`src/rtl/cistern_pump_ctrl.sv`:
```
// cistern_pump_ctrl: debounced floater decode, hysteresis fill FSM and fault supervision for the cistern pump
module cistern_pump_ctrl #(
  parameter int DEBOUNCE  = 4,
  parameter int LEVEL_ON  = 2,
  parameter int LEVEL_OFF = 8,
  parameter int MAX_RUN   = 1000,
  parameter int STALL     = 200,
  parameter int MIN_OFF   = 50
) (
  input  logic       clk,
  input  logic       rst,
  input  logic [7:0] floater,
  input  logic       enable,
  input  logic       fault_clr,
  output logic       pump_on,
  output logic [3:0] level,
  output logic [1:0] state,
  output logic       fault,
  output logic [1:0] fault_code
);
  localparam int DW = $clog2(DEBOUNCE + 1);
  localparam int RW = $clog2(MAX_RUN + 1);
  localparam int SW = $clog2(STALL + 1);
  localparam int OW = $clog2(MIN_OFF + 1);
  localparam logic [DW-1:0] CNT_END   = DW'(DEBOUNCE - 1);
  localparam logic [RW-1:0] RUN_END   = RW'(MAX_RUN - 1);
  localparam logic [SW-1:0] STALL_END = SW'(STALL - 1);
  localparam logic [OW-1:0] OFF_END   = OW'(MIN_OFF - 1);
  typedef enum logic [1:0] {S_IDLE = 2'b00, S_FILL = 2'b01, S_REST = 2'b10, S_FAULT = 2'b11} st_t;
  st_t st, st_n;
  logic [1:0] code_n;
  logic [3:0] ones, raw, cand, prev_level;
  logic [DW-1:0] cnt;
  logic [RW-1:0] run_t;
  logic [SW-1:0] stall_t;
  logic [OW-1:0] off_t;
  logic bad, inc;
  always_comb begin
    ones = '0;
    for (int i = 0; i < 8; i++) ones = ones + {3'd0, floater[i]};
  end
  assign raw = ((floater & (floater + 8'd1)) == 8'd0) ? ones : 4'hE;
  assign bad = level == 4'hE;
  assign inc = !bad && prev_level != 4'hE && level > prev_level;
  assign state = st;
  assign fault = st == S_FAULT;
  always_ff @(posedge clk) begin
    if (rst) begin
      cand       <= '0;
      cnt        <= '0;
      level      <= '0;
      prev_level <= '0;
    end else begin
      prev_level <= level;
      if (raw != cand) begin
        cand <= raw;
        cnt  <= '0;
      end else if (cnt != CNT_END) cnt <= cnt + DW'(1);
      else level <= cand;
    end
  end
  always_comb begin
    st_n   = st;
    code_n = fault_code;
    case (st)
      S_IDLE:
        if (bad) {st_n, code_n} = {S_FAULT, 2'b01};
        else if (enable && level <= 4'(LEVEL_ON)) st_n = S_FILL;
      S_FILL:
        if (bad) {st_n, code_n} = {S_FAULT, 2'b01};
        else if (level >= 4'(LEVEL_OFF) || !enable) st_n = S_REST;
        else if (stall_t == STALL_END) {st_n, code_n} = {S_FAULT, 2'b10};
        else if (run_t == RUN_END) {st_n, code_n} = {S_FAULT, 2'b11};
      S_REST:
        if (bad) {st_n, code_n} = {S_FAULT, 2'b01};
        else if (off_t == OFF_END) st_n = S_IDLE;
      default:
        if (fault_clr && !bad) {st_n, code_n} = {S_IDLE, 2'b00};
    endcase
  end
  always_ff @(posedge clk) begin
    if (rst) begin
      st         <= S_IDLE;
      fault_code <= '0;
      pump_on    <= 1'b0;
      run_t      <= '0;
      stall_t    <= '0;
      off_t      <= '0;
    end else begin
      st         <= st_n;
      fault_code <= code_n;
      pump_on    <= st_n == S_FILL;
      run_t      <= st == S_FILL ? run_t + RW'(run_t != RUN_END) : '0;
      stall_t    <= st == S_FILL ? (inc ? '0 : stall_t + SW'(stall_t != STALL_END)) : '0;
      off_t      <= st == S_REST ? off_t + OW'(off_t != OFF_END) : '0;
    end
  end
endmodule

```
`config.mk`:
```
export PLATFORM = asap7
export DESIGN_NAME = cistern_pump_ctrl
export DESIGN_NICKNAME = d
export VERILOG_FILES = /design/src/rtl/cistern_pump_ctrl.sv
export SDC_FILE = /design/constraint.sdc
export NUM_CORES = 1
export LEC_CHECK = 0
export ABC_CLOCK_PERIOD_IN_PS = 391
export BUFFER_PORTS_ARGS = -buffer_cell BUFx2_ASAP7_75t_R
export CAP_MARGIN = 15
export CORE_ASPECT_RATIO = 1.4
export CORE_MARGIN = 1.2
export CORE_UTILIZATION = 30
export CORNER = BC
export CTS_CLUSTER_DIAMETER = 50
export DETAILED_ROUTE_END_ITERATION = 8
export PLACE_DENSITY_LB_ADDON = 0.05
export SLEW_MARGIN = 20
export SYNTH_ARGS = -nofsm -noshare
export SYNTH_HDL_FRONTEND = slang
export SYNTH_SLANG_ARGS = --single-unit
```
`constraint.sdc`:
```
# times in ps, capacitances in fF
create_clock -name clk -period 391 [get_ports clk]
set_input_delay 19.55 -clock clk [delete_from_list [all_inputs] [get_ports clk]]
set_output_delay 19.55 -clock clk [all_outputs]
set_load 0.5 [all_outputs]
```
==> metrics.md, run 1 <==
| Metric | Value |
|---|---|
| Status | `complete, no violations` |
| Critical path peak fanout | `6` |
| Worst path arrival time | `408 ps` |
| Syn Std Cell Area | `34.0 um2` |
| Most used cell, CP | `FAx1` |
| Setup violators final | `0` |
| Sink Count | `44` |
| Worst setup path endpoint | `cnt[1]` |
| Max-cap violations | `0` |
| Final period util | `96.1%` |
| Worst R2R End | `run_t[9]` |
| Worst-path clk slew | `18 ps` |
| Largest net degree at the start of global routing | `13` |
| Detailed-route via count | `2166` |
| Max clock buf depth | `2` |
| DRT Pass-1 Iters | `2` |
| Post-CTS Setup Bufs | `0` |
| Mean post-synth cell area | `0.125 um2` |
| Worst slew margin relative to its limit | `65.7%` |
| Synthesis-to-layout area growth | `12.9%` |
| Worst path bufs/invs | `3` |
| I/O Buffers | `21` |
| Post-synth top area share | `37.7%` |
| Crit path kind | `input pin to register` |
| Area leader, netlist | `DFFHQNx1` |
| Filler cells | `571` |
| Fin nets | `313` |
| Worst setup startpoint | `floater[1]` |
| Seq cells post-synth | `44` |
| R2R Path Start | `run_t[0]` |
| Fraction of registers with async set/reset | `0%` |
| Syn Nets | `289` |
| Seq pwr share | `53.2%` |
| Starting Density | `30.8%` |
| CP max stage cell | `FAx1` |
| Dpl hpwl | `494 um` |
| Clock power frac | `26.2%` |
| Fin util | `34.7%` |
| Int Power | `0.239 mW` |
| Fraction of the mapped netlist area in simple logic gates | `31.8%` |
| Count of cell types in the netlist | `35` |
| Minimum clock period after layout | `376 ps` |
| Via density | `5.58` |
| Worst vdd ir | `2.01 mV` |
| Slew Limit Fails | `0` |
| Synth warn | `1` |
| # DRC | `0` |
| Post-synthesis compound-gate area fraction | `18.1%` |
| CP delay by family, top | `adder cells` |
| Die W | `11.4 um` |
| Sequential share of the synthesized area | `37.7%` |
| Reg2Reg Depth | `7` |
| Post-DRT Antenna Nets | `0` |
| RSZ-0062 raised after global routing | `false` |
| Routed WL per cell | `1.55 um` |
| Fmax | `2660 MHz` |
| Critical path capture point type | `register` |
| CTS tree | `built` |
| Top post-synthesis cells by area | `DFFHQNx1 (38%), OAI21x1 (5.8%), AND3x1 (5.7%)` |
| Largest family of logic cells by synthesized area | `simple AND/OR/NAND/NOR gates` |
| Crit path largest cell delay | `85 ps` |
| Total GRT Usage | `4.56%` |
| Post_cts resized | `0` |
| RD Place Congestion | `0.532` |
| Net Sw Frac | `28.3%` |
| Num CTS Buffers | `5` |
| Rows | `46` |
| Clock Tree Root | `BUFx4` |
| Worst path cell trace | `BUFx2, FAx1, INVx1, FAx1, FAx1, INVx1, FAx1, NAND3x1, AND4x2, NOR2x1, AO32x1, OA21x2, OR2x6, AOI211x1` |
| Share of layout cells above drive strength 1 | `30.7%` |
| Post-Route WL | `602 um` |
| Adder-Cell Fraction of Synth Area | `2.40%` |
| Synth Instances | `273` |
| Global-route wire length before repair | `1010 um` |
| XOR/XNOR Fraction of Synth Area | `2.40%` |
| WP depth | `14` |
| Die Y | `15.0 um` |
| Power, Total | `0.333 mW` |
| R2r setup slk | `152 ps` |
| Psw | `0.0943 mW` |
| Initial DRC Count | `57` |
| Hold Vio Cnt, Final | `0` |
| Clock latency on the worst-skew pair | `43 ps` |
| H-Tree Depth | `2` |
| Die area | `171 um2` |
| Worst EP required | `423 ps` |
| Antenna fix cells | `0` |
| Vias in the first global route | `2171` |
| I/O pins | `22` |
| Hold_buf cts | `1` |
| Pwr per Cell Area | `8660 nW/um2` |
| Type of the worst min-delay path | `input pin to register` |
| Setup crit start kind | `input pin` |
| Worst Clk Skew | `2.06 ps` |
| P_leak | `23.5 nW` |
| Top FF cell, synth | `DFFHQNx1` |
| Core Area | `111 um2` |
| Fin Setup TNS | `0 ps` |
| Least-Margin Pin Slew | `110 ps` |
| GRT overflow | `0` |
| Combinational Power Share | `20.6%` |
## kinds of logic (layout without fill, tap and decap cells)
logic type,after synthesis,count (layout)
AO/OA/AOI/OAI,56,56
buffers and inverters,49,72
XOR/XNOR,5,5
AND/OR/NAND/NOR,115,115
adder cells (fa/ha/maj),4,4
flip-flops,44,44
## layout by cell type, fill, tap and decap left out
master	n
AO22x1	2
INVx3	1
BUFx3	2
AO32x1	2
BUFx4	5
AND4x1	2
NOR3x1	1
AND3x1	22
XOR2x2	3
NAND2x1	20
AND4x2	2
DFFHQNx1	44
AO21x1	10
INVx1	41
NOR2x1	12
OA211x2	5
NAND3x1	2
FAx1	4
OR2x2	11
AOI211x1	1
OR4x1	6
AND5x1	2
OR3x1	14
AOI22x1	1
OR2x6	2
OR3x2	3
XNOR2x2	2
AOI21x1	2
BUFx6f	1
OAI21x1	17
OR4x2	2
OR3x4	1
OA21x2	15
BUFx2	22
AND2x2	13
OA22x2	1
## worst reg2reg max path: stages, from the launching register on
cell	delay (ps)
DFFHQNx1	55
OR3x1	35
OR3x1	31
OR2x2	24
OR3x1	28
OR2x2	22
XOR2x2	24
AND2x2	14
## through the flow
stage | worst slack [ps] | cell area [um2] | hold WS (ps) | instances
floorplan | -4.50 | 34.0 | 17.1 | 273
global placement | -29.5 | 37.8 | 42.9 | 381
detailed placement | -33.2 | 37.8 | 43.1 | 381
CTS | 15.5 | 38.4 | 6.03 | 388
global route | 0.729 | 38.4 | 6.31 | 388
finish | 15.2 | 38.4 | 6.00 | 388
## power groups by stage
stage                     combinational, mW  sequential, mW  clock (mW)
after floorplan                      0.0590           0.182           0
after global placement               0.0692           0.184           0
after detailed placement             0.0690           0.184           0
after CTS                            0.0693           0.177      0.0905
after global routing                 0.0722           0.177      0.0940
final                                0.0687           0.177      0.0872
## synth_stat cells, types with 3 or more instances
master	number
OR4x1	6
FAx1	4
NAND2x1	20
NOR2x1	12
DFFHQNx1	44
OA211x2	5
XOR2x2	3
AND2x2	13
INVx1	41
AO21x1	10
OR2x2	11
AND3x1	22
OR3x2	3
OA21x2	15
OAI21x1	17
OR3x1	14
BUFx2	5
## flip-flops by register name, summed over array words and instances, names as in the netlist
| register | count |
|---|---|
| run_t | 10 |
| stall_t | 8 |
| off_t | 6 |
| cand | 4 |
| level | 4 |
| prev_level | 4 |
| cnt | 3 |
| fault_code | 2 |
| state | 2 |
| pump_on | 1 |
## how the worst min path moves through the flow
| stage | from | end | slack, ps | depth (start not counted) |
|---|---|---|---|---|
| 2_1_floorplan | rst | prev_level[0] | 17 | 1 |
| 3_3_place_gp | rst | cand[3] | 43 | 2 |
| 3_5_place_dp | rst | cand[3] | 43 | 2 |
| 4_1_cts | rst | cand[3] | 6 | 3 |
| 5_1_grt | rst | cand[3] | 6 | 3 |
| 6_report | rst | cand[3] | 6 | 3 |
## area by class of cell
cell class | count | area (um2) | share of cell area, %
clock buffers | 5 | 0.510 | 1.33
clock inverters | 1 | 0.0729 | 0.190
inverters | 41 | 1.79 | 4.67
multi-input cells | 180 | 18.6 | 48.4
flip-flops and latches | 44 | 12.8 | 33.4
well taps | 92 | 2.68 | 6.98
repair buffers | 25 | 1.92 | 5.01
## layer usage
| layer | vias up | track usage (%) | wire, um |
|---|---|---|---|
| M2 | 1151 | 7.98 | 210 |
| M6 | 0 | 0 | 0 |
| M3 | 53 | 10.9 | 352 |
| M7 | - | 0 | 0 |
| M4 | 12 | 1.09 | 22 |
| M5 | 0 | 1.86 | 18 |
| M1 | 950 | - | - |
Note: power is estimated with default switching activity, not from simulation.
==> run 2: changes to the inputs <==
- ABC_AREA: not set -> 1
==> run 2 against run 1 <==
Against the previous run: setup slack improved by 51 ps; cell count increased by 14%; flip-flop and latch count unchanged; critical path depth increased by 3; power increased by 11%.
==> metrics.md, run 2 <==
| Metric | Value |
|---|---|
| Count of cell types in the netlist | `32` |
| Sequential share of the synthesized area | `33.6%` |
| Most flops, register | `run_t` |
| Top FF cell, synth | `DFFHQNx1` |
| Detailed-route via count | `2356` |
| WL M3 | `363 um` |
| Syn Std Cell Area | `38.2 um2` |
| WP depth | `17` |
| Uppermost routed layer | `M5` |
| Most used cell, CP | `FAx1` |
| Total GRT Usage | `4.48%` |
| CTS tree | `built` |
| Crit path largest cell delay | `49 ps` |
| Mean post-synth cell area | `0.122 um2` |
| Top post-synthesis cells by area | `DFFHQNx1 (34%), NAND2x1 (8.7%), INVx1 (7.0%)` |
| Max-cap violations | `0` |
| Power, Total | `0.371 mW` |
| Die area | `188 um2` |
| Worst Clk Skew | `2.37 ps` |
| H-Tree Depth | `2` |
| Fraction of registers with async set/reset | `0%` |
| Synth top cells by count | `INVx1 (61), DFFHQNx1 (44), NAND2x1 (38)` |
| Setup crit start kind | `input pin` |
| Worst path bufs/invs | `5` |
| Worst slew margin relative to its limit | `80.2%` |
| Die W | `11.9 um` |
| Critical path peak fanout | `5` |
| Rows | `48` |
| Die Y | `15.8 um` |
| Area leader, netlist | `DFFHQNx1` |
| Pwr per Cell Area | `8530 nW/um2` |
| Num CTS Buffers | `5` |
| Clock power frac | `26.9%` |
| Dpl hpwl | `521 um` |
| Post-synth top area share | `33.6%` |
| Global-route wire length before repair | `1080 um` |
| Combinational Power Share | `25.4%` |
| Wl on M2 | `214 um` |
| Fin nets | `360` |
| Worst R2R End | `fault_code[0]` |
| R2R Path Start | `level[0]` |
| Largest net degree at the start of global routing | `14` |
| Seq cells post-synth | `44` |
| Status | `complete, no violations` |
| Post-DRT Antenna Nets | `0` |
| Final period util | `83.1%` |
| Clock latency on the worst-skew pair | `43 ps` |
| Net Sw Frac | `31.9%` |
| M4 wire length | `27 um` |
| Minimum clock period after layout | `325 ps` |
| P_leak | `26.2 nW` |
| Synthesis-to-layout area growth | `13.8%` |
| Initial DRC Count | `55` |
| Most frequent cell after synthesis | `INVx1` |
| Type of the worst min-delay path | `input pin to register` |
| Seq pwr share | `47.7%` |
| DRT Pass-1 Iters | `2` |
| Clock Tree Root | `BUFx4` |
| Commonest non-fill, non-tap cell in the layout | `INVx1` |
| Via density | `5.34` |
| Fin Setup TNS | `0 ps` |
| R2r setup slk | `191 ps` |
| Hold Crit Start | `rst` |
| Worst path arrival time | `361 ps` |
| Regs by FF count | `run_t (10), stall_t (8), off_t (6)` |
| Setup violators final | `0` |
| I/O Buffers | `21` |
| RSZ-0062 raised after global routing | `false` |
| Share of layout cells above drive strength 1 | `26.7%` |
| Vias in the first global route | `2410` |
| Worst path cell trace | `BUFx2, FAx1, INVx1, FAx1, FAx1, INVx1, FAx1, INVx2, OR2x6, OAI21x1, INVx1, OAI21x1, NAND2x1, NOR2x2, NAND2x2, NOR2x2, AND3x2` |
| Syn Nets | `330` |
| Crit path kind | `input pin to register` |
| Critical path capture point type | `register` |
| Worst Hold Path EP | `fault_code[1]` |
| Slew Limit Fails | `0` |
| Synth warn | `1` |
| Psw | `0.118 mW` |
| Fmax | `3080 MHz` |
| CP delay by family, top | `adder cells` |
| Largest register FFs | `10` |
| Starting Density | `31.2%` |
| Routed WL per cell | `1.42 um` |
| Max clock buf depth | `2` |
| Worst vdd ir | `2.51 mV` |
| RD Place Congestion | `0.532` |
| Least-Margin Pin Slew | `63.3 ps` |
| Worst EP required | `427 ps` |
| Int Power | `0.253 mW` |
| GRT overflow | `0` |
| Synth Instances | `314` |
| Antenna fix cells | `0` |
| Core Area | `122 um2` |
| Worst-path clk slew | `20 ps` |
| Post-Route WL | `627 um` |
| Most frequent cells in the layout | `INVx1 (61), DFFHQNx1 (44), NAND2x1 (38), NOR2x1 (27), BUFx2 (24)` |
| I/O pins | `22` |
| WHS Path Cells | `3` |
| Sink Count | `44` |
| Hold Vio Cnt, Final | `0` |
| CP max stage cell | `FAx1` |
| Reg2Reg Depth | `8` |
| # DRC | `0` |
## run 2: changes by cell type in the layout (fill, tap and decap cells not counted), sizes merged, moves of 7 or more
cell   delta
NAND2    +24
AOI21     +7
NAND3    +12
OR3      -18
OR2       -7
NOR2     +23
INV      +23
## run 2: how the worst max path moves through the flow
stage,from,endpoint,slack [ps]
floorplan,floater[1],cnt[2],52
global placement,floater[3],cnt[2],20
detailed placement,floater[3],cnt[2],14
CTS,floater[3],cnt[2],66
global route,floater[3],cnt[2],49
finish,floater[3],cnt[2],66
## run 2: power by group through the flow
stage | logic, mW | registers [mW] | clock network, mW
2_1_floorplan | 0.0800 | 0.183 | 0
5_1_grt | 0.0997 | 0.177 | 0.108
6_report | 0.0942 | 0.177 | 0.0998
3_3_place_gp | 0.0952 | 0.184 | 0
4_1_cts | 0.0956 | 0.177 | 0.103
3_5_place_dp | 0.0953 | 0.184 | 0
## run 2: tightest hold or removal path, cell delays in order
cell	delay, ps
BUFx2	10
BUFx2	26
AOI21x1	10
## run 2: layer usage
layer	GRT usage, %	vias up
M7	0	-
M6	0	0
M5	1.71	0
M4	1.07	18
M3	10.4	61
M2	8.21	1244
M1	-	1033
## run 2: per-stage QoR
| stage | cells | instance area (um2) | worst slack, ps | util, % | hold slack (ps) |
|---|---|---|---|---|---|
| after detailed placement | 432 | 42.6 | 14.1 | 34.8 | 42.1 |
| after CTS | 441 | 43.5 | 66.2 | 35.5 | 11.2 |
| after floorplan | 314 | 38.2 | 51.8 | - | 27.4 |
| after global routing | 441 | 43.5 | 49.1 | 35.5 | 10.8 |
| after global placement | 432 | 42.6 | 19.8 | 34.8 | 42.1 |
| final | 441 | 43.5 | 65.9 | 35.5 | 9.72 |
## run 2: logic make-up (layout without fill, tap and decap cells)
logic type / count (synthesis) / count (layout) / synth area share [%]
compound gates: 51 / 51 / 14.8
buf+inv: 66 / 97 / 7.86
simple gates: 141 / 141 / 38.3
fa+ha+maj: 4 / 4 / 2.14
flops: 44 / 44 / 33.6
xor+xnor: 8 / 8 / 3.36
## run 2: what timing repair did
item,CTS,global route
endpoints found under the setup margin,0,0
hold endpoints to repair,2,0
resized for setup,0,0
setup buffers,0,0
hold buffers,1,0
## run 2: final cells by class
| type | instances | area, um2 |
|---|---|---|
| Inverter | 65 | 2.93 |
| Clock buffer | 8 | 0.773 |
| Multi-Input combinational cell | 204 | 22.4 |
| Tap cell | 96 | 2.80 |
| Fill cell | 646 | 79.0 |
| Sequential cell | 44 | 12.8 |
| Timing Repair Buffer | 24 | 1.78 |
